## config.mk

```make
export PLATFORM = asap7
export DESIGN_NAME = dtc_vote_accumulator
export DESIGN_NICKNAME = d
export VERILOG_FILES = /design/src/rtl/dtc_vote_accumulator.sv
export SDC_FILE = /design/constraint.sdc
export NUM_CORES = 1
export LEC_CHECK = 0
export BUFFER_PORTS_ARGS = -buffer_cell BUFx2_ASAP7_75t_R
export CELL_PAD_IN_SITES_DETAIL_PLACEMENT = 1
export CELL_PAD_IN_SITES_GLOBAL_PLACEMENT = 1
export CORE_ASPECT_RATIO = 2
export CORE_MARGIN = 1
export CORE_UTILIZATION = 40
export CORNER = TC
export DETAILED_ROUTE_END_ITERATION = 10
export GPL_ROUTABILITY_DRIVEN = 0
export PLACE_DENSITY_LB_ADDON = 0.1
export SLEW_MARGIN = 10
export SYNTH_ARGS = -nofsm -noshare
export SYNTH_HDL_FRONTEND = slang
export SYNTH_SLANG_ARGS = --single-unit
```

## constraint.sdc

```tcl
# times in ps, capacitances in fF
create_clock -name clk -period 1020 [get_ports clk]
set_input_delay 204 -clock clk [delete_from_list [all_inputs] [get_ports clk]]
set_output_delay 204 -clock clk [all_outputs]
set_load 1 [all_outputs]
```

## src/rtl/dtc_vote_accumulator.sv

```systemverilog
// Majority-vote accumulator: counts 2-bit class votes over WINDOW samples, emits winner/count/tie.
// Optional DTC_VOTE_FLUSH_EN adds a flush input that closes a partial window early.
module dtc_vote_accumulator #(
  parameter int WINDOW = 16,
  parameter int CNT_W  = 8
) (
  input  logic             clk,
  input  logic             rst,
  input  logic             in_valid,
  output logic             in_ready,
  input  logic [1:0]       in_class,
  output logic             out_valid,
  input  logic             out_ready,
  output logic [1:0]       out_class,
  output logic [CNT_W-1:0] out_count,
  output logic             out_tie
`ifdef DTC_VOTE_FLUSH_EN
  ,
  input  logic             flush
`endif
);

  typedef enum logic {ACCUM, EMIT} state_t;

  state_t           state, state_nxt;
  logic [CNT_W-1:0] cnt     [4];
  logic [CNT_W-1:0] cnt_nxt [4];
  logic [CNT_W-1:0] samples;
  logic             in_fire, out_fire, last_sample, flush_hit, decide;
  logic [1:0]       win_class;
  logic [CNT_W-1:0] win_count;
  logic             win_tie;

  assign in_ready    = (state == ACCUM);
  assign out_valid   = (state == EMIT);
  assign in_fire     = in_valid && in_ready;
  assign out_fire    = out_valid && out_ready;
  assign last_sample = in_fire && (samples == CNT_W'(WINDOW - 1));

`ifdef DTC_VOTE_FLUSH_EN
  // An empty window (nothing stored, nothing arriving) has no decision to make.
  assign flush_hit = (state == ACCUM) && flush && ((samples != '0) || in_fire);
`else
  assign flush_hit = 1'b0;
`endif

  assign decide = last_sample || flush_hit;

  // Counts as they will be after this edge, so the decision includes the arriving sample.
  always_comb begin
    for (int i = 0; i < 4; i++) begin
      cnt_nxt[i] = cnt[i] + CNT_W'(in_fire && (in_class == 2'(i)));
    end
  end

  always_comb begin
    win_class = 2'd0;
    win_count = cnt_nxt[0];
    win_tie   = 1'b0;
    for (int i = 1; i < 4; i++) begin
      if (cnt_nxt[i] > win_count) begin
        win_class = 2'(i);
        win_count = cnt_nxt[i];
      end
    end
    for (int i = 0; i < 4; i++) begin
      if ((2'(i) != win_class) && (cnt_nxt[i] == win_count)) begin
        win_tie = 1'b1;
      end
    end
  end

  always_ff @(posedge clk) begin
    if (rst) begin
      state <= ACCUM;
    end else begin
      state <= state_nxt;
    end
  end

  always_comb begin
    state_nxt = state;
    case (state)
      ACCUM:   if (decide)    state_nxt = EMIT;
      EMIT:    if (out_ready) state_nxt = ACCUM;
      default:                state_nxt = ACCUM;
    endcase
  end

  always_ff @(posedge clk) begin
    if (rst) begin
      for (int i = 0; i < 4; i++) cnt[i] <= '0;
      samples   <= '0;
      out_class <= 2'd0;
      out_count <= '0;
      out_tie   <= 1'b0;
    end else begin
      if (out_fire) begin
        for (int i = 0; i < 4; i++) cnt[i] <= '0;
        samples <= '0;
      end else if (in_fire) begin
        for (int i = 0; i < 4; i++) cnt[i] <= cnt_nxt[i];
        samples <= samples + 1'b1;
      end
      if (decide) begin
        out_class <= win_class;
        out_count <= win_count;
        out_tie   <= win_tie;
      end
    end
  end

endmodule

```

== Yosys cells after proc, flatten, opt, wreduce, memory -nomap -nowiden ==
Memory sizes are Yosys's and may differ from the RTL's.
Cells that the tools add are included.
Widths: inputs -> output; s select.

* RAM bits: 32
* Memories kept: 1
* ROM bits: 0
* Register bits after elaboration: 20
* Input port bits: 6
* Latch bits: 0

* Eq/ne operators: 11
* $add $sub $neg: 5
* Shift-type cells: 0
* Bitwise logic cells: 9
* Multiply operators: 0
* $lt $le $gt $ge: 3
* Muxes and demuxes: 30
* Reductions and logical operators: 14
* Div/mod/pow operators: 0

{| class="wikitable"
|+ Memories
! memory !! words !! width !! rd ports !! clocked after Yosys merged registers in !! write ports !! RTL line !! source
|-
| cnt || 4 || 8 || 4 || 0 || 4 || 26 || <nowiki>logic [CNT_W-1:0] cnt [4];</nowiki>
|}

{| class="wikitable"
|+ Operators by type and width
! cell !! number
|-
| $mux 8 || 11
|-
| $add 8x1->8 || 4
|-
| $eq 8x8->1 || 4
|-
| $gt 8x8->1 || 3
|-
| $mux 1 || 16
|-
| $logic_and 1x1->1 || 11
|-
| $add 8x1->8 const B || 1
|-
| $eq 8x4->1 const B || 1
|-
| $or 1x1->1 || 8
|-
| $eq 2x2->1 const B || 2
|-
| $mux 2 || 2
|-
| $ne 2x2->1 const A || 2
|-
| $eq 2x1->1 const B || 1
|-
| $logic_not 2->1 || 1
|-
| $ne 1x2->1 const A || 1
|-
| $pmux 1 s2 || 1
|-
| $reduce_bool 2->1 || 1
|-
| $reduce_or 2->1 || 1
|-
| $not 1->1 || 1
|}

== Logic depth before layout (Yosys ltp) ==
Gate-level depths: netlist of run 1.

* Word-level depth: 16
* Mapped depth: 26

== Worst setup path after synthesis of run 1 ==
No wires, ideal clock.

* Path type: input to register
* Start: in in_class[1]
* End: reg out_tie
* Data arrival time: 1002.4 ps
* Slack: -2.2 ps
* Setup time: 19.7 ps
* Stages on the path: 24
* Cell sequence: BUFx2 INVx1 AND5x1 XNOR2x2 AO221x1 AO33x2 AND5x2 OAI21x1 BUFx6f AOI211x1 OR4x1 OA221x2 AO211x2 BUFx6f AOI22x1 XNOR2x2 OR3x1 OR4x1 BUFx2 OA211x2 AO21x1 XNOR2x2 AND4x1 OA31x2

* Word-level cells in the longest chain between the ends: 15

{| class="wikitable"
|+ RTL lines
! element !! RTL line !! source
|-
| from (decl) || 11 || <nowiki>input logic [1:0] in_class,</nowiki>
|-
| $eq 2x1->1 or $logic_not 2->1 (tied branches) || 52 || <nowiki>cnt_nxt[i] = cnt[i] + CNT_W'(in_fire && (in_class == 2'(i)));</nowiki>
|-
| $logic_and 1x1->1 || 52 ||
|-
| $add 8x1->8 || 52 ||
|-
| $gt 8x8->1 || 61 || <nowiki>if (cnt_nxt[i] > win_count) begin</nowiki>
|-
| $mux 8 || 61 ||
|-
| $gt 8x8->1 || 61 ||
|-
| $mux 8 || 61 ||
|-
| $gt 8x8->1 || 61 ||
|-
| $mux 8 or $mux 2 (tied branches) || 61 ||
|-
| $eq 8x8->1 or $reduce_bool 2->1 (tied branches) || 67 || <nowiki>if ((2'(i) != win_class) && (cnt_nxt[i] == win_count)) begin</nowiki>
|-
| $logic_and 1x1->1 || 67 ||
|-
| $mux 1 (3 in a row) || 67 ||
|-
| $mux 1 * || 67 ||
|-
| to (signal assigned) || 108 || <nowiki>out_tie <= win_tie;</nowiki>
|-
| to (decl) || 16 || <nowiki>output logic out_tie</nowiki>
|}

Mark *: on every way between the ends. The rest lies on a longest branch, timed or not.
A chain may end at the register's enable or synchronous reset.

== Worst setup path after layout of run 1 ==
* Start: in in_class[0]
* End: reg out_tie

The elaborated chain is that of the path after synthesis.

==> metrics.txt, run 1 <==
# TYPE chip_impl_metric gauge
chip_impl_info{name="status",value="complete, no violations"} 1
chip_impl_metric{name="finClkSkew",unit="ps"} 5.04
chip_impl_metric{name="seqPwrFrac",unit="%"} 24.7
chip_impl_info{name="critPathKind",value="in2reg"} 1
chip_impl_metric{name="firstDrtPassIters",unit=""} 4
chip_impl_metric{name="internal_power_component",unit="W"} 0.000162
chip_impl_info{name="post-synth-top-area-cell",value="DFFHQNx1_ASAP7_75t_R"} 1
chip_impl_metric{name="clock_latency_late_sink",unit="ps"} 65
chip_impl_metric{name="post_cts_resize_count",unit=""} 0
chip_impl_metric{name="synth_xor_xnor_area_share",unit="%"} 12.7
chip_impl_metric{name="die_height",unit="um"} 21.1
chip_impl_metric{name="power_leakage",unit="nW"} 89.9
chip_impl_info{name="critical_path.slowest_cell",value="OR5x1_ASAP7_75t_R"} 1
chip_impl_metric{name="worst-endpoint-arrival",unit="ps"} 1049
chip_impl_metric{name="slew_violations",unit=""} 0
chip_impl_metric{name="detail-route-antenna-nets",unit=""} 0
chip_impl_info{name="hp-start",value="cnt[3][7]"} 1
chip_impl_metric{name="initialDrtViolationCount",unit=""} 115
chip_impl_metric{name="cts_sinks",unit=""} 52
chip_impl_metric{name="clock_power_share",unit="%"} 20.9
chip_impl_metric{name="wirelength",unit="um"} 2110
chip_impl_metric{name="syn_area_per_cell",unit="sq um"} 0.126
chip_impl_metric{name="critical_path_depth",unit=""} 24
chip_impl_info{name="ys_dominant_reg_cell",value="DFFHQNx1_ASAP7_75t_R"} 1
chip_impl_metric{name="synth_simple_gate_area_share",unit="%"} 26.1
chip_impl_metric{name="synth.lib_cells_used.distinct",unit=""} 44
chip_impl_metric{name="finalWorstSetupSlack",unit="ps"} 24.2
chip_impl_metric{name="final-hold-violation-count",unit=""} 0
chip_impl_metric{name="placed_cells",unit=""} 803
chip_impl_metric{name="global_route.overflow_total",unit=""} 0
chip_impl_metric{name="power_density",unit="nW/um^2"} 2970
chip_impl_metric{name="synth_largest_type_area_fraction",unit="%"} 20.7
chip_impl_info{name="critical-path-top-delay-family",value="compound AO/OA/AOI/OAI gates"} 1
chip_impl_metric{name="synth.yosys.warnings",unit=""} 1
chip_impl_info{name="worstReg2RegEnd",value="out_tie"} 1
chip_impl_metric{name="number_of_maximum_capacitance_violations",unit=""} 0
chip_impl_metric{name="hold_buffers",unit=""} 0
chip_impl_metric{name="maximum_number_of_pins_on_one_net_before_global_route_repair",unit=""} 19
chip_impl_metric{name="ir_drop",unit="mV"} 1.16
chip_impl_metric{name="preCtsSetupSlack",unit="ps"} -39.8
chip_impl_metric{name="cts_inserted_buffers",unit=""} 5
chip_impl_metric{name="postCtsSetupRepairBufs",unit=""} 0
chip_impl_metric{name="route.vias.total",unit=""} 5863
chip_impl_metric{name="finalNonFillerCells",unit=""} 811
chip_impl_metric{name="synthesis.instances",unit=""} 583
chip_impl_metric{name="reg2reg_depth",unit=""} 23
chip_impl_metric{name="place_hpwl",unit="um"} 1800
chip_impl_metric{name="detail_route.vias_per_cell",unit=""} 7.23
chip_impl_metric{name="timing.final.crit_share",unit="%"} 97.6
chip_impl_metric{name="dieArea",unit="sq um"} 244
chip_impl_metric{name="area_growth",unit="%"} 17.8
chip_impl_metric{name="synth-compound-area-share",unit="%"} 33.6
chip_impl_metric{name="core_region_area",unit="sq um"} 180
chip_impl_metric{name="netlist_area",unit="sq um"} 73.2
chip_impl_metric{name="post_drt_wl_per_cell",unit="um"} 2.60
chip_impl_metric{name="synthAdderAreaFrac",unit="%"} 0.538
chip_impl_info{name="cp-start-kind",value="input pin"} 1
chip_impl_metric{name="p_comb_share",unit="%"} 54.4
chip_impl_metric{name="antenna_cells",unit=""} 0
chip_impl_metric{name="dieWidth",unit="um"} 11.6
chip_impl_metric{name="synth.net_count",unit=""} 589
chip_impl_metric{name="post_synthesis_sequential_area_ratio",unit="%"} 20.7
chip_impl_metric{name="finalSetupViolCount",unit=""} 0
chip_impl_metric{name="netSwitchingFraction",unit="%"} 36.6
chip_impl_metric{name="global_route.usage.m3",unit="%"} 28.1
chip_impl_info{name="root_buffer",value="BUFx4_ASAP7_75t_R"} 1
chip_impl_metric{name="relSlewSlack",unit="%"} 42.8
chip_impl_metric{name="globalRouteTotalUtil",unit="%"} 10.5
chip_impl_info{name="grt_setup_unrepaired",value="false"} 1
chip_impl_metric{name="initial_utilization",unit="%"} 40.8
chip_impl_metric{name="cpPeakStageDelay",unit="ps"} 76
chip_impl_info{name="global_route.peak_usage_layer",value="M3"} 1
chip_impl_metric{name="worstMarginPinSlew",unit="ps"} 183
chip_impl_info{name="cp_cell_sequence",value="BUFx2 > OR4x1 > OR5x1 > XNOR2x1 > AO21x1 > AND4x1 > OR4x1 > BUFx6f > OA211x2 > AO21x1 > OA221x2 > AO32x1 > AO211x2 > BUFx6f > NAND3x1 > AND4x1 > AO211x2 > AOI211x1 > BUFx3 > OA211x2 > AO21x1 > XNOR2x2 > AND4x1 > OA31x2"} 1
chip_impl_metric{name="final_nets",unit=""} 676
chip_impl_metric{name="worst-r2r-setup-slack",unit="ps"} 87
chip_impl_metric{name="placementRows",unit=""} 70
chip_impl_metric{name="async_flop_share",unit="%"} 0
chip_impl_metric{name="crit_buf_inv",unit=""} 4
chip_impl_metric{name="buffer_ports.inserted",unit=""} 18
chip_impl_metric{name="cts_max_path_buffers",unit=""} 2
chip_impl_metric{name="route.detailed.drc",unit=""} 0
chip_impl_metric{name="grt_first_pass_wirelength",unit="um"} 3170
chip_impl_info{name="synth_comb_area_leader",value="compound AO/OA/AOI/OAI gates"} 1
chip_impl_metric{name="grt_m4_use",unit="%"} 1.32
chip_impl_info{name="cts_tree",value="done"} 1
chip_impl_metric{name="top_level_ports",unit=""} 19
chip_impl_info{name="timing.hold.worst.class",value="reg2reg"} 1
chip_impl_metric{name="worst-path-max-fanout",unit=""} 15
chip_impl_metric{name="required",unit="ps"} 1073
chip_impl_info{name="synth.top_cells.by_area",value="DFFHQNx1_ASAP7_75t_R (21%), XNOR2x2_ASAP7_75t_R (9.0%), OA211x2_ASAP7_75t_R (5.4%)"} 1
chip_impl_metric{name="layout-drive-gt1-share",unit="%"} 48.1
chip_impl_metric{name="synth-seq-cells",unit=""} 52
chip_impl_metric{name="min_delay_path_depth",unit=""} 1
chip_impl_metric{name="fin_crit",unit="ps"} 996
chip_impl_metric{name="clk_pin_slew_worst_paths",unit="ps"} 33
chip_impl_info{name="worstSetupEndpointType",value="flop"} 1
chip_impl_metric{name="total_switching_power",unit="W"} 0.0000938
chip_impl_metric{name="grtUsagem2",unit="%"} 15.7
chip_impl_metric{name="vias_in_the_first_global_route",unit=""} 5889
chip_impl_metric{name="htreeDepth",unit=""} 2
chip_impl_metric{name="clock.fmax",unit="MHz"} 1000
chip_impl_info{name="hold_end",value="cnt[3][7]"} 1
chip_impl_info{name="timing.rr.start",value="cnt[0][2]"} 1
## through the flow
step / hold WS [ps] / util (%) / TNS [ps] / instance area, sq um / power (W)
2_1_floorplan: 53.8 / - / 0 / 73.4 / 0.000168
3_3_place_gp: 55.5 / 47.2 / -28.9 / 84.7 / 0.000203
6_report: 55.9 / 48.0 / 0 / 86.3 / 0.000256
3_5_place_dp: 56.6 / 47.2 / -39.8 / 84.7 / 0.000205
4_1_cts: 56.2 / 48.0 / 0 / 86.3 / 0.000256
5_1_grt: 58.6 / 48.0 / 0 / 86.3 / 0.000263
## per-layer routing
layer	routed length, um	part of all wire (%)	vias to the layer above
M7	0	0	-
M2	595	28	3335
M3	1340	64	166
M4	66	3.1	46
M6	0	0	0
M1	-	-	2316
M5	101	4.8	0
## how the worst max path moves through the flow
stage / start / to
after floorplan: in_class[0] / out_tie
after global placement: in_class[0] / out_tie
after detailed placement: in_class[0] / out_tie
after CTS: in_class[0] / out_tie
after global routing: in_class[0] / out_tie
final: in_class[0] / out_tie
## kinds of logic after synthesis
kind of cell / count (synthesis)
AOI/OAI and AO/OA: 195
xor gates and xnor gates: 58
adders and majority gates: 3
buffers and inverters: 75
DFF: 52
and+or+nand+nor: 200
## power by group through the flow
| stage | Combinational, W | Clock (W) | Sequential (W) |
|---|---|---|---|
| 2_1_floorplan | 0.000103 | 0 | 0.0000653 |
| 3_3_place_gp | 0.000137 | 0 | 0.0000661 |
| 3_5_place_dp | 0.000139 | 0 | 0.0000661 |
| 4_1_cts | 0.000139 | 0.0000538 | 0.0000634 |
| 5_1_grt | 0.000144 | 0.0000556 | 0.0000635 |
| 6_report | 0.000140 | 0.0000535 | 0.0000634 |
## sequential cells by signal, indices dropped and copies added (netlist names)
name       count
samples        8
out_tie        1
out_valid      1
out_class      2
out_count      8
cnt           32
## cells in the mapped netlist (7+ instances only)
master                 n
NAND3x1_ASAP7_75t_R    7
OAI21x1_ASAP7_75t_R   14
AND4x1_ASAP7_75t_R    14
OR4x1_ASAP7_75t_R     13
OR2x2_ASAP7_75t_R     19
OR5x1_ASAP7_75t_R      7
OA211x2_ASAP7_75t_R   34
NOR2x1_ASAP7_75t_R    18
AND3x1_ASAP7_75t_R    19
AO32x1_ASAP7_75t_R    12
NAND2x1_ASAP7_75t_R   38
XNOR2x2_ASAP7_75t_R   41
AO21x1_ASAP7_75t_R    44
INVx1_ASAP7_75t_R     44
AO221x1_ASAP7_75t_R    9
OA21x2_ASAP7_75t_R    28
XOR2x2_ASAP7_75t_R    16
OR3x1_ASAP7_75t_R     24
BUFx2_ASAP7_75t_R     19
AND2x2_ASAP7_75t_R    34
DFFHQNx1_ASAP7_75t_R  52
AOI21x1_ASAP7_75t_R   10
AO211x2_ASAP7_75t_R   11
## cell usage in the layout, fill, tap and decap left out, types with 4 or more instances in the layout
cell,netlist,routed
BUFx6f_ASAP7_75t_R,5,9
OA21x2_ASAP7_75t_R,28,28
OR2x2_ASAP7_75t_R,19,19
NOR2x1_ASAP7_75t_R,18,18
DFFHQNx1_ASAP7_75t_R,52,52
AOI211x1_ASAP7_75t_R,6,6
AO221x1_ASAP7_75t_R,9,9
AND4x1_ASAP7_75t_R,14,14
XNOR2x2_ASAP7_75t_R,41,41
BUFx2_ASAP7_75t_R,19,18
AO32x1_ASAP7_75t_R,12,12
OR5x1_ASAP7_75t_R,7,7
OAI21x1_ASAP7_75t_R,14,14
AOI22x1_ASAP7_75t_R,4,4
AOI21x1_ASAP7_75t_R,10,10
AO31x2_ASAP7_75t_R,4,4
BUFx3_ASAP7_75t_R,6,83
INVx1_ASAP7_75t_R,44,44
BUFx4_ASAP7_75t_R,0,5
AND3x1_ASAP7_75t_R,19,19
OA221x2_ASAP7_75t_R,4,4
NAND2x1_ASAP7_75t_R,38,38
OA211x2_ASAP7_75t_R,34,34
NAND3x1_ASAP7_75t_R,7,7
OR4x1_ASAP7_75t_R,13,13
OAI22x1_ASAP7_75t_R,5,5
AO21x1_ASAP7_75t_R,44,44
OR3x1_ASAP7_75t_R,24,24
AO211x2_ASAP7_75t_R,11,11
AND2x2_ASAP7_75t_R,34,34
XOR2x2_ASAP7_75t_R,16,16
## worst reg2reg max path, stage by stage (launching register included)
cell and delay [ps]:
DFFHQNx1_ASAP7_75t_R 86, OR4x1_ASAP7_75t_R 57, OR5x1_ASAP7_75t_R 77, XNOR2x1_ASAP7_75t_R 37
AO21x1_ASAP7_75t_R 29, AND4x1_ASAP7_75t_R 19, OR4x1_ASAP7_75t_R 46, BUFx6f_ASAP7_75t_R 28
OA211x2_ASAP7_75t_R 35, AO21x1_ASAP7_75t_R 32, OA221x2_ASAP7_75t_R 38, AO32x1_ASAP7_75t_R 39
AO211x2_ASAP7_75t_R 31, BUFx6f_ASAP7_75t_R 26, NAND3x1_ASAP7_75t_R 24, AND4x1_ASAP7_75t_R 44
AO211x2_ASAP7_75t_R 34, AOI211x1_ASAP7_75t_R 40, BUFx3_ASAP7_75t_R 38, OA211x2_ASAP7_75t_R 33
AO21x1_ASAP7_75t_R 31, XNOR2x2_ASAP7_75t_R 35, AND4x1_ASAP7_75t_R 32, OA31x2_ASAP7_75t_R 30
## final cells by class
type	count	area, sq um
clock buffers	7	1.39
clock inverters	1	0.146
fillers	1240	93.4
inverters	45	1.98
multi-input cells	456	53.6
flip-flops and latches	52	15.2
well taps	140	4.08
repair buffers	110	9.89
No activity file was read; power rests on OpenSTA's default activity.
==> run 2, diff against run 1 <==
CORE_ASPECT_RATIO = not set   (was 2)
GPL_TIMING_DRIVEN = 0   (was not set)
==> metrics.txt, run 2 (synthesized netlist as in run 1, its figures left out) <==
# TYPE chip_impl_metric gauge
chip_impl_info{name="status",value="complete, no violations"} 1
chip_impl_metric{name="preCtsSetupSlack",unit="ps"} -88.9
chip_impl_metric{name="final_nets",unit=""} 621
chip_impl_info{name="timing.hold.worst.class",value="reg2reg"} 1
chip_impl_metric{name="worstMarginPinSlew",unit="ps"} 122
chip_impl_metric{name="detail_route.vias_per_cell",unit=""} 8.05
chip_impl_metric{name="buffer_ports.inserted",unit=""} 16
chip_impl_metric{name="finalSetupViolCount",unit=""} 0
chip_impl_metric{name="number_of_maximum_capacitance_violations",unit=""} 0
chip_impl_metric{name="finalWorstSetupSlack",unit="ps"} 18.8
chip_impl_metric{name="fin_crit",unit="ps"} 1001
chip_impl_metric{name="timing.hold.ws",unit="ps"} 55.8
chip_impl_metric{name="n_fill_cell",unit=""} 1148
chip_impl_metric{name="relSlewSlack",unit="%"} 61.8
chip_impl_metric{name="required",unit="ps"} 1072
chip_impl_metric{name="finClkSkew",unit="ps"} 4.34
chip_impl_info{name="mostFrequentLayoutCells",value="DFFHQNx1_ASAP7_75t_R (52), INVx1_ASAP7_75t_R (44), AO21x1_ASAP7_75t_R (44)"} 1
chip_impl_metric{name="worst-endpoint-arrival",unit="ps"} 1053
chip_impl_metric{name="final-hold-violation-count",unit=""} 0
chip_impl_info{name="top_regs",value="cnt (32), out_count (8), samples (8)"} 1
chip_impl_metric{name="area_growth",unit="%"} 9.22
chip_impl_metric{name="clock_latency_late_sink",unit="ps"} 63
chip_impl_metric{name="post-layout-total-power",unit="W"} 0.000231
chip_impl_metric{name="power_leakage",unit="nW"} 79.9
chip_impl_metric{name="initialDrtViolationCount",unit=""} 105
chip_impl_metric{name="placementRows",unit=""} 49
chip_impl_metric{name="wl_m3",unit="um"} 991
chip_impl_metric{name="cts_sinks",unit=""} 52
chip_impl_metric{name="flip_flop_count_of_the_largest_register_after_layout",unit=""} 32
chip_impl_metric{name="finalNonFillerCells",unit=""} 714
chip_impl_metric{name="cts_max_path_buffers",unit=""} 2
chip_impl_metric{name="clock.fmax",unit="MHz"} 999
chip_impl_info{name="worstReg2RegEnd",value="out_tie"} 1
chip_impl_info{name="critPathKind",value="in2reg"} 1
chip_impl_info{name="hold_end",value="cnt[3][7]"} 1
chip_impl_metric{name="die_height",unit="um"} 15.5
chip_impl_metric{name="top_level_ports",unit=""} 19
chip_impl_metric{name="core_region_area",unit="sq um"} 179
chip_impl_metric{name="clk_pin_slew_worst_paths",unit="ps"} 32
chip_impl_metric{name="cts_inserted_buffers",unit=""} 5
chip_impl_metric{name="slew_violations",unit=""} 0
chip_impl_metric{name="global_route.overflow_total",unit=""} 0
chip_impl_metric{name="firstDrtPassIters",unit=""} 3
chip_impl_metric{name="vias_in_the_first_global_route",unit=""} 5339
chip_impl_metric{name="worst-r2r-setup-slack",unit="ps"} 92
chip_impl_metric{name="placed_cells",unit=""} 697
chip_impl_info{name="hp-start",value="cnt[3][7]"} 1
chip_impl_info{name="largest_register",value="cnt"} 1
chip_impl_metric{name="htreeDepth",unit=""} 2
chip_impl_info{name="cp-startpoint",value="in_class[1]"} 1
chip_impl_metric{name="detail-route-antenna-nets",unit=""} 0
chip_impl_metric{name="route.detailed.drc",unit=""} 0
chip_impl_info{name="root_buffer",value="BUFx4_ASAP7_75t_R"} 1
chip_impl_metric{name="antenna_cells",unit=""} 0
chip_impl_metric{name="ir_drop",unit="mV"} 0.820
chip_impl_info{name="cts_tree",value="done"} 1
chip_impl_info{name="grt_setup_unrepaired",value="false"} 1
chip_impl_info{name="cp-start-kind",value="input pin"} 1
chip_impl_metric{name="timing.final.crit_share",unit="%"} 98.2
chip_impl_metric{name="dieWidth",unit="um"} 15.5
chip_impl_metric{name="power_density",unit="nW/um^2"} 2890
chip_impl_metric{name="wirelength",unit="um"} 1910
chip_impl_metric{name="initial_utilization",unit="%"} 41.0
chip_impl_metric{name="wirelength_m2",unit="um"} 812
chip_impl_metric{name="grt_first_pass_wirelength",unit="um"} 2880
chip_impl_metric{name="min_delay_path_depth",unit=""} 1
chip_impl_info{name="timing.rr.start",value="out_valid"} 1
chip_impl_metric{name="maximum_number_of_pins_on_one_net_before_global_route_repair",unit=""} 18
chip_impl_metric{name="area.sequential",unit="sq um"} 15.2
chip_impl_info{name="worstSetupEndpointType",value="flop"} 1
chip_impl_metric{name="final_sum_of_negative_setup_slack",unit="ps"} 0
chip_impl_metric{name="layout-drive-gt1-share",unit="%"} 44.3
chip_impl_metric{name="dieArea",unit="sq um"} 241
chip_impl_info{name="layout.cells.most_common",value="DFFHQNx1_ASAP7_75t_R"} 1
chip_impl_metric{name="detailroute.wirelength.m4",unit="um"} 81
chip_impl_metric{name="worst-path-max-fanout",unit=""} 10
chip_impl_metric{name="post_drt_wl_per_cell",unit="um"} 2.67
chip_impl_metric{name="globalRouteTotalUtil",unit="%"} 9.43
chip_impl_metric{name="place_hpwl",unit="um"} 1500
chip_impl_metric{name="reg2reg_depth",unit=""} 23
chip_impl_metric{name="multi_input_area",unit="sq um"} 53.9
chip_impl_metric{name="route.vias.total",unit=""} 5748
==> run 2: power breakdown <==
part,internal (W),switching [W]
registers,0.0000615,0.00000120
logic,0.0000582,0.0000638
clock network,0.0000235,0.0000230
total,0.000143,0.0000881
==> run 2: critical path: stages <==
cell and delay (ps):
BUFx2_ASAP7_75t_R 29, INVx1_ASAP7_75t_R 29, AND5x2_ASAP7_75t_R 57, XNOR2x2_ASAP7_75t_R 47, AO221x1_ASAP7_75t_R 34, AO33x2_ASAP7_75t_R 43, AND5x2_ASAP7_75t_R 35, BUFx3_ASAP7_75t_R 27
OA211x2_ASAP7_75t_R 37, AO21x1_ASAP7_75t_R 31, OA221x2_ASAP7_75t_R 37, AO32x1_ASAP7_75t_R 40, AO211x2_ASAP7_75t_R 30, BUFx6f_ASAP7_75t_R 24, BUFx6f_ASAP7_75t_R 25, AO221x1_ASAP7_75t_R 36
AO221x1_ASAP7_75t_R 42, OR4x1_ASAP7_75t_R 43, BUFx3_ASAP7_75t_R 28, OA211x2_ASAP7_75t_R 43, AO21x1_ASAP7_75t_R 30, XNOR2x2_ASAP7_75t_R 31, AND4x1_ASAP7_75t_R 33, OA31x2_ASAP7_75t_R 28
==> run 2: metrics by stage <==
stage	util (%)	area (sq um)
4_1_cts	44.5	79.4
3_3_place_gp	43.3	77.4
6_report	44.8	80.0
2_1_floorplan	-	73.4
3_5_place_dp	43.3	77.4
5_1_grt	44.8	80.0
==> run 2: worst max path at each step <==
stage | to | cells past startpoint
6_report | out_tie | 24
3_3_place_gp | out_tie | 24
2_1_floorplan | out_tie | 24
4_1_cts | out_tie | 24
3_5_place_dp | out_tie | 24
5_1_grt | out_tie | 24
==> run 2: repair_timing <==
action                                  in CTS  in global routing
endpoints found under the setup margin       1                  1
resized for setup                            2                  6
gates cloned                                 0                  1
setup buffers                                5                  3
pin swaps                                    4                  3
hold buffers                                 0                  0
hold endpoints to repair                     0                  0
==> run 2: cell type report <==
class                           count  area share [%]
Inverter                           45            2.48
Buffer                             30            3.37
Sequential cell                    52            19.0
Tap cell                           98            3.57
Multi-Input combinational cell    456            67.3
Clock buffer                        7            1.44
Clock inverter                      1           0.401
Timing Repair Buffer               25            2.42
==> run 2: layer usage <==
metal  global-route usage (%)  vias to the layer above  share of wire, %
M1                          -                     2205                 -
M2                       21.9                     3299                43
M3                       20.5                      222                52
M4                       1.52                       22               4.2
M5                       1.24                        0               1.3
M6                          0                        0                 0
M7                          0                        -                 0
==> run 3, diff against run 2 <==
CORE_ASPECT_RATIO = 0.5   (was not set)
clock period = 1280 ps   (was 1020 ps; I/O delays follow)
==> metrics.txt, run 3 (synthesized netlist as in run 1, its figures left out) <==
# TYPE chip_impl_metric gauge
chip_impl_metric{name="worstMarginPinSlew",unit="ps"} 119
chip_impl_metric{name="wirelength_m2",unit="um"} 899
chip_impl_metric{name="detail-route-antenna-nets",unit=""} 0
chip_impl_info{name="timing.hold.worst.class",value="reg2reg"} 1
chip_impl_metric{name="hold_buffers",unit=""} 0
chip_impl_metric{name="cts_max_path_buffers",unit=""} 2
chip_impl_metric{name="cts_inserted_buffers",unit=""} 5
chip_impl_info{name="top_regs",value="cnt (32), out_count (8), samples (8)"} 1
chip_impl_info{name="critical_path.slowest_cell",value="OR5x1_ASAP7_75t_R"} 1
chip_impl_metric{name="ir_drop",unit="mV"} 0.594
chip_impl_metric{name="p_comb_share",unit="%"} 50.3
chip_impl_metric{name="power_leakage",unit="nW"} 78.3
chip_impl_metric{name="slew_violations",unit=""} 0
chip_impl_metric{name="clk_pin_slew_worst_paths",unit="ps"} 31
chip_impl_metric{name="post-layout-total-power",unit="W"} 0.000184
chip_impl_metric{name="wirelength",unit="um"} 1870
chip_impl_metric{name="globalRouteTotalUtil",unit="%"} 9.24
chip_impl_metric{name="dieArea",unit="sq um"} 244
chip_impl_info{name="grt_setup_unrepaired",value="false"} 1
chip_impl_metric{name="route.vias.total",unit=""} 5742
chip_impl_metric{name="final_sum_of_negative_setup_slack",unit="ps"} 0
chip_impl_metric{name="flip_flop_count_of_the_largest_register_after_layout",unit=""} 32
chip_impl_metric{name="required",unit="ps"} 1330
chip_impl_metric{name="post_drt_wl_per_cell",unit="um"} 2.76
chip_impl_info{name="mostFrequentLayoutCells",value="DFFHQNx1_ASAP7_75t_R (52), INVx1_ASAP7_75t_R (44), AO21x1_ASAP7_75t_R (44)"} 1
chip_impl_metric{name="netSwitchingFraction",unit="%"} 36.3
chip_impl_metric{name="total_switching_power",unit="W"} 0.0000668
chip_impl_metric{name="relSlewSlack",unit="%"} 62.7
chip_impl_metric{name="detail_route.vias_per_cell",unit=""} 8.48
chip_impl_metric{name="finalSetupViolCount",unit=""} 0
chip_impl_metric{name="postCtsSetupRepairBufs",unit=""} 0
chip_impl_metric{name="final_nets",unit=""} 612
chip_impl_metric{name="worst-path-max-fanout",unit=""} 10
chip_impl_metric{name="wl_m3",unit="um"} 833
chip_impl_metric{name="htreeDepth",unit=""} 2
chip_impl_metric{name="die_height",unit="um"} 11.6
chip_impl_metric{name="global_route.overflow_total",unit=""} 0
chip_impl_info{name="layout.cells.most_common",value="DFFHQNx1_ASAP7_75t_R"} 1
chip_impl_metric{name="placementRows",unit=""} 35
chip_impl_metric{name="finClkSkew",unit="ps"} 5.37
chip_impl_metric{name="fin_crit",unit="ps"} 1093
chip_impl_metric{name="maximum_number_of_pins_on_one_net_before_global_route_repair",unit=""} 17
chip_impl_info{name="cp_cell_sequence",value="BUFx2 > NAND2x1 > OR5x1 > OR4x1 > AND2x2 > OA211x2 > OR4x1 > OAI21x1 > BUFx6f > AOI211x1 > OR4x1 > OA221x2 > AO211x2 > BUFx6f > AOI22x1 > XNOR2x2 > OR3x1 > OR4x1 > BUFx2 > OA211x2 > AO21x1 > XNOR2x2 > AND4x1 > OA31x2"} 1
chip_impl_info{name="cts_tree",value="done"} 1
chip_impl_metric{name="clock_power_share",unit="%"} 22.5
chip_impl_metric{name="timing.hold.ws",unit="ps"} 55.5
chip_impl_metric{name="buffer_ports.inserted",unit=""} 16
chip_impl_metric{name="clock_latency_late_sink",unit="ps"} 63
chip_impl_metric{name="clock.fmax",unit="MHz"} 915
chip_impl_metric{name="firstDrtPassIters",unit=""} 5
chip_impl_info{name="root_buffer",value="BUFx4_ASAP7_75t_R"} 1
chip_impl_metric{name="core_region_area",unit="sq um"} 180
chip_impl_info{name="critical-path-top-delay-family",value="simple AND/OR/NAND/NOR gates"} 1
chip_impl_metric{name="grt_first_pass_wirelength",unit="um"} 2850
chip_impl_metric{name="detailroute.wirelength.m4",unit="um"} 120
chip_impl_metric{name="timing.final.crit_share",unit="%"} 85.4
chip_impl_metric{name="route.detailed.drc",unit=""} 0
chip_impl_metric{name="initial_utilization",unit="%"} 40.6
chip_impl_metric{name="initialDrtViolationCount",unit=""} 120
chip_impl_metric{name="place_hpwl",unit="um"} 1500
chip_impl_metric{name="top_level_ports",unit=""} 19
chip_impl_metric{name="antenna_cells",unit=""} 0
chip_impl_metric{name="crit_buf_inv",unit=""} 4
chip_impl_info{name="status",value="complete, no violations"} 1
chip_impl_info{name="critPathKind",value="in2reg"} 1
chip_impl_metric{name="internal_power_component",unit="W"} 0.000117
chip_impl_metric{name="seqPwrFrac",unit="%"} 27.2
chip_impl_metric{name="post_cts_resize_count",unit=""} 0
chip_impl_metric{name="power_density",unit="nW/um^2"} 2360
chip_impl_metric{name="cpPeakStageDelay",unit="ps"} 68
chip_impl_metric{name="dieWidth",unit="um"} 21.1
chip_impl_info{name="critical_path.most_common_cell",value="OR4x1_ASAP7_75t_R"} 1
chip_impl_metric{name="final-hold-violation-count",unit=""} 0
chip_impl_metric{name="area_growth",unit="%"} 6.43
chip_impl_metric{name="layout-drive-gt1-share",unit="%"} 42.5
chip_impl_metric{name="worst-endpoint-arrival",unit="ps"} 1143
chip_impl_metric{name="number_of_maximum_capacitance_violations",unit=""} 0
chip_impl_info{name="worstSetupEndpointType",value="flop"} 1
chip_impl_info{name="cp-start-kind",value="input pin"} 1
chip_impl_info{name="largest_register",value="cnt"} 1
chip_impl_metric{name="vias_in_the_first_global_route",unit=""} 5124
chip_impl_metric{name="cts_sinks",unit=""} 52
run 3: cell count changes in the layout (fill, tap and decap cells not counted), sizes merged:
| cell | previous run | this run |
|---|---|---|
| CKINVDC | 1 | 0 |
| BUF | 62 | 54 |
run 3: area by class of cell:
| class | count | area (sq um) |
|---|---|---|
| inverters | 45 | 1.98 |
| repair buffers | 16 | 1.17 |
| flip-flops and latches | 52 | 15.2 |
| plain buffers | 30 | 2.64 |
| fillers | 1161 | 102 |
| clock buffers | 8 | 1.50 |
| well taps | 70 | 2.04 |
| multi-input cells | 456 | 53.4 |
run 3: through the flow:
| step | setup slack (ps) | instances | instance area, sq um | util [%] |
|---|---|---|---|---|
| 4_1_cts | 198 | 677 | 77.9 | 43.3 |
| 3_3_place_gp | 129 | 669 | 76.4 | 42.4 |
| 6_report | 187 | 677 | 77.9 | 43.3 |
| 2_1_floorplan | 206 | 583 | 73.2 | - |
| 5_1_grt | 172 | 677 | 77.9 | 43.3 |
| 3_5_place_dp | 129 | 669 | 76.4 | 42.4 |
run 3: power by group through the flow:
stage	Sequential [W]	Combinational [W]	Clock (W)
6_report	0.0000500	0.0000925	0.0000414
5_1_grt	0.0000501	0.0000961	0.0000436
4_1_cts	0.0000500	0.0000923	0.0000420
3_5_place_dp	0.0000522	0.0000921	0
3_3_place_gp	0.0000522	0.0000918	0
2_1_floorplan	0.0000521	0.0000818	0
run 3: worst paths after layout:
kind	startpoint	to	slack (ps)	cells after the start
worst max-delay path	in_valid	out_tie	187	24
worst min-delay path	cnt[3][7]	cnt[3][7]	55	1
worst max register to register	out_valid	out_tie	300	23
worst min register to register	cnt[3][7]	cnt[3][7]	55	1
run 3: per-layer routing:
metal / part of all wire (%) / vias up / GRT usage (%)
M4: 6.4 / 26 / 2.28
M6: 0 / 0 / 0
M2: 48 / 3300 / 24.4
M5: 0.70 / 0 / 0.745
M3: 45 / 228 / 17.3
M7: 0 / - / 0
M1: - / 2188 / -
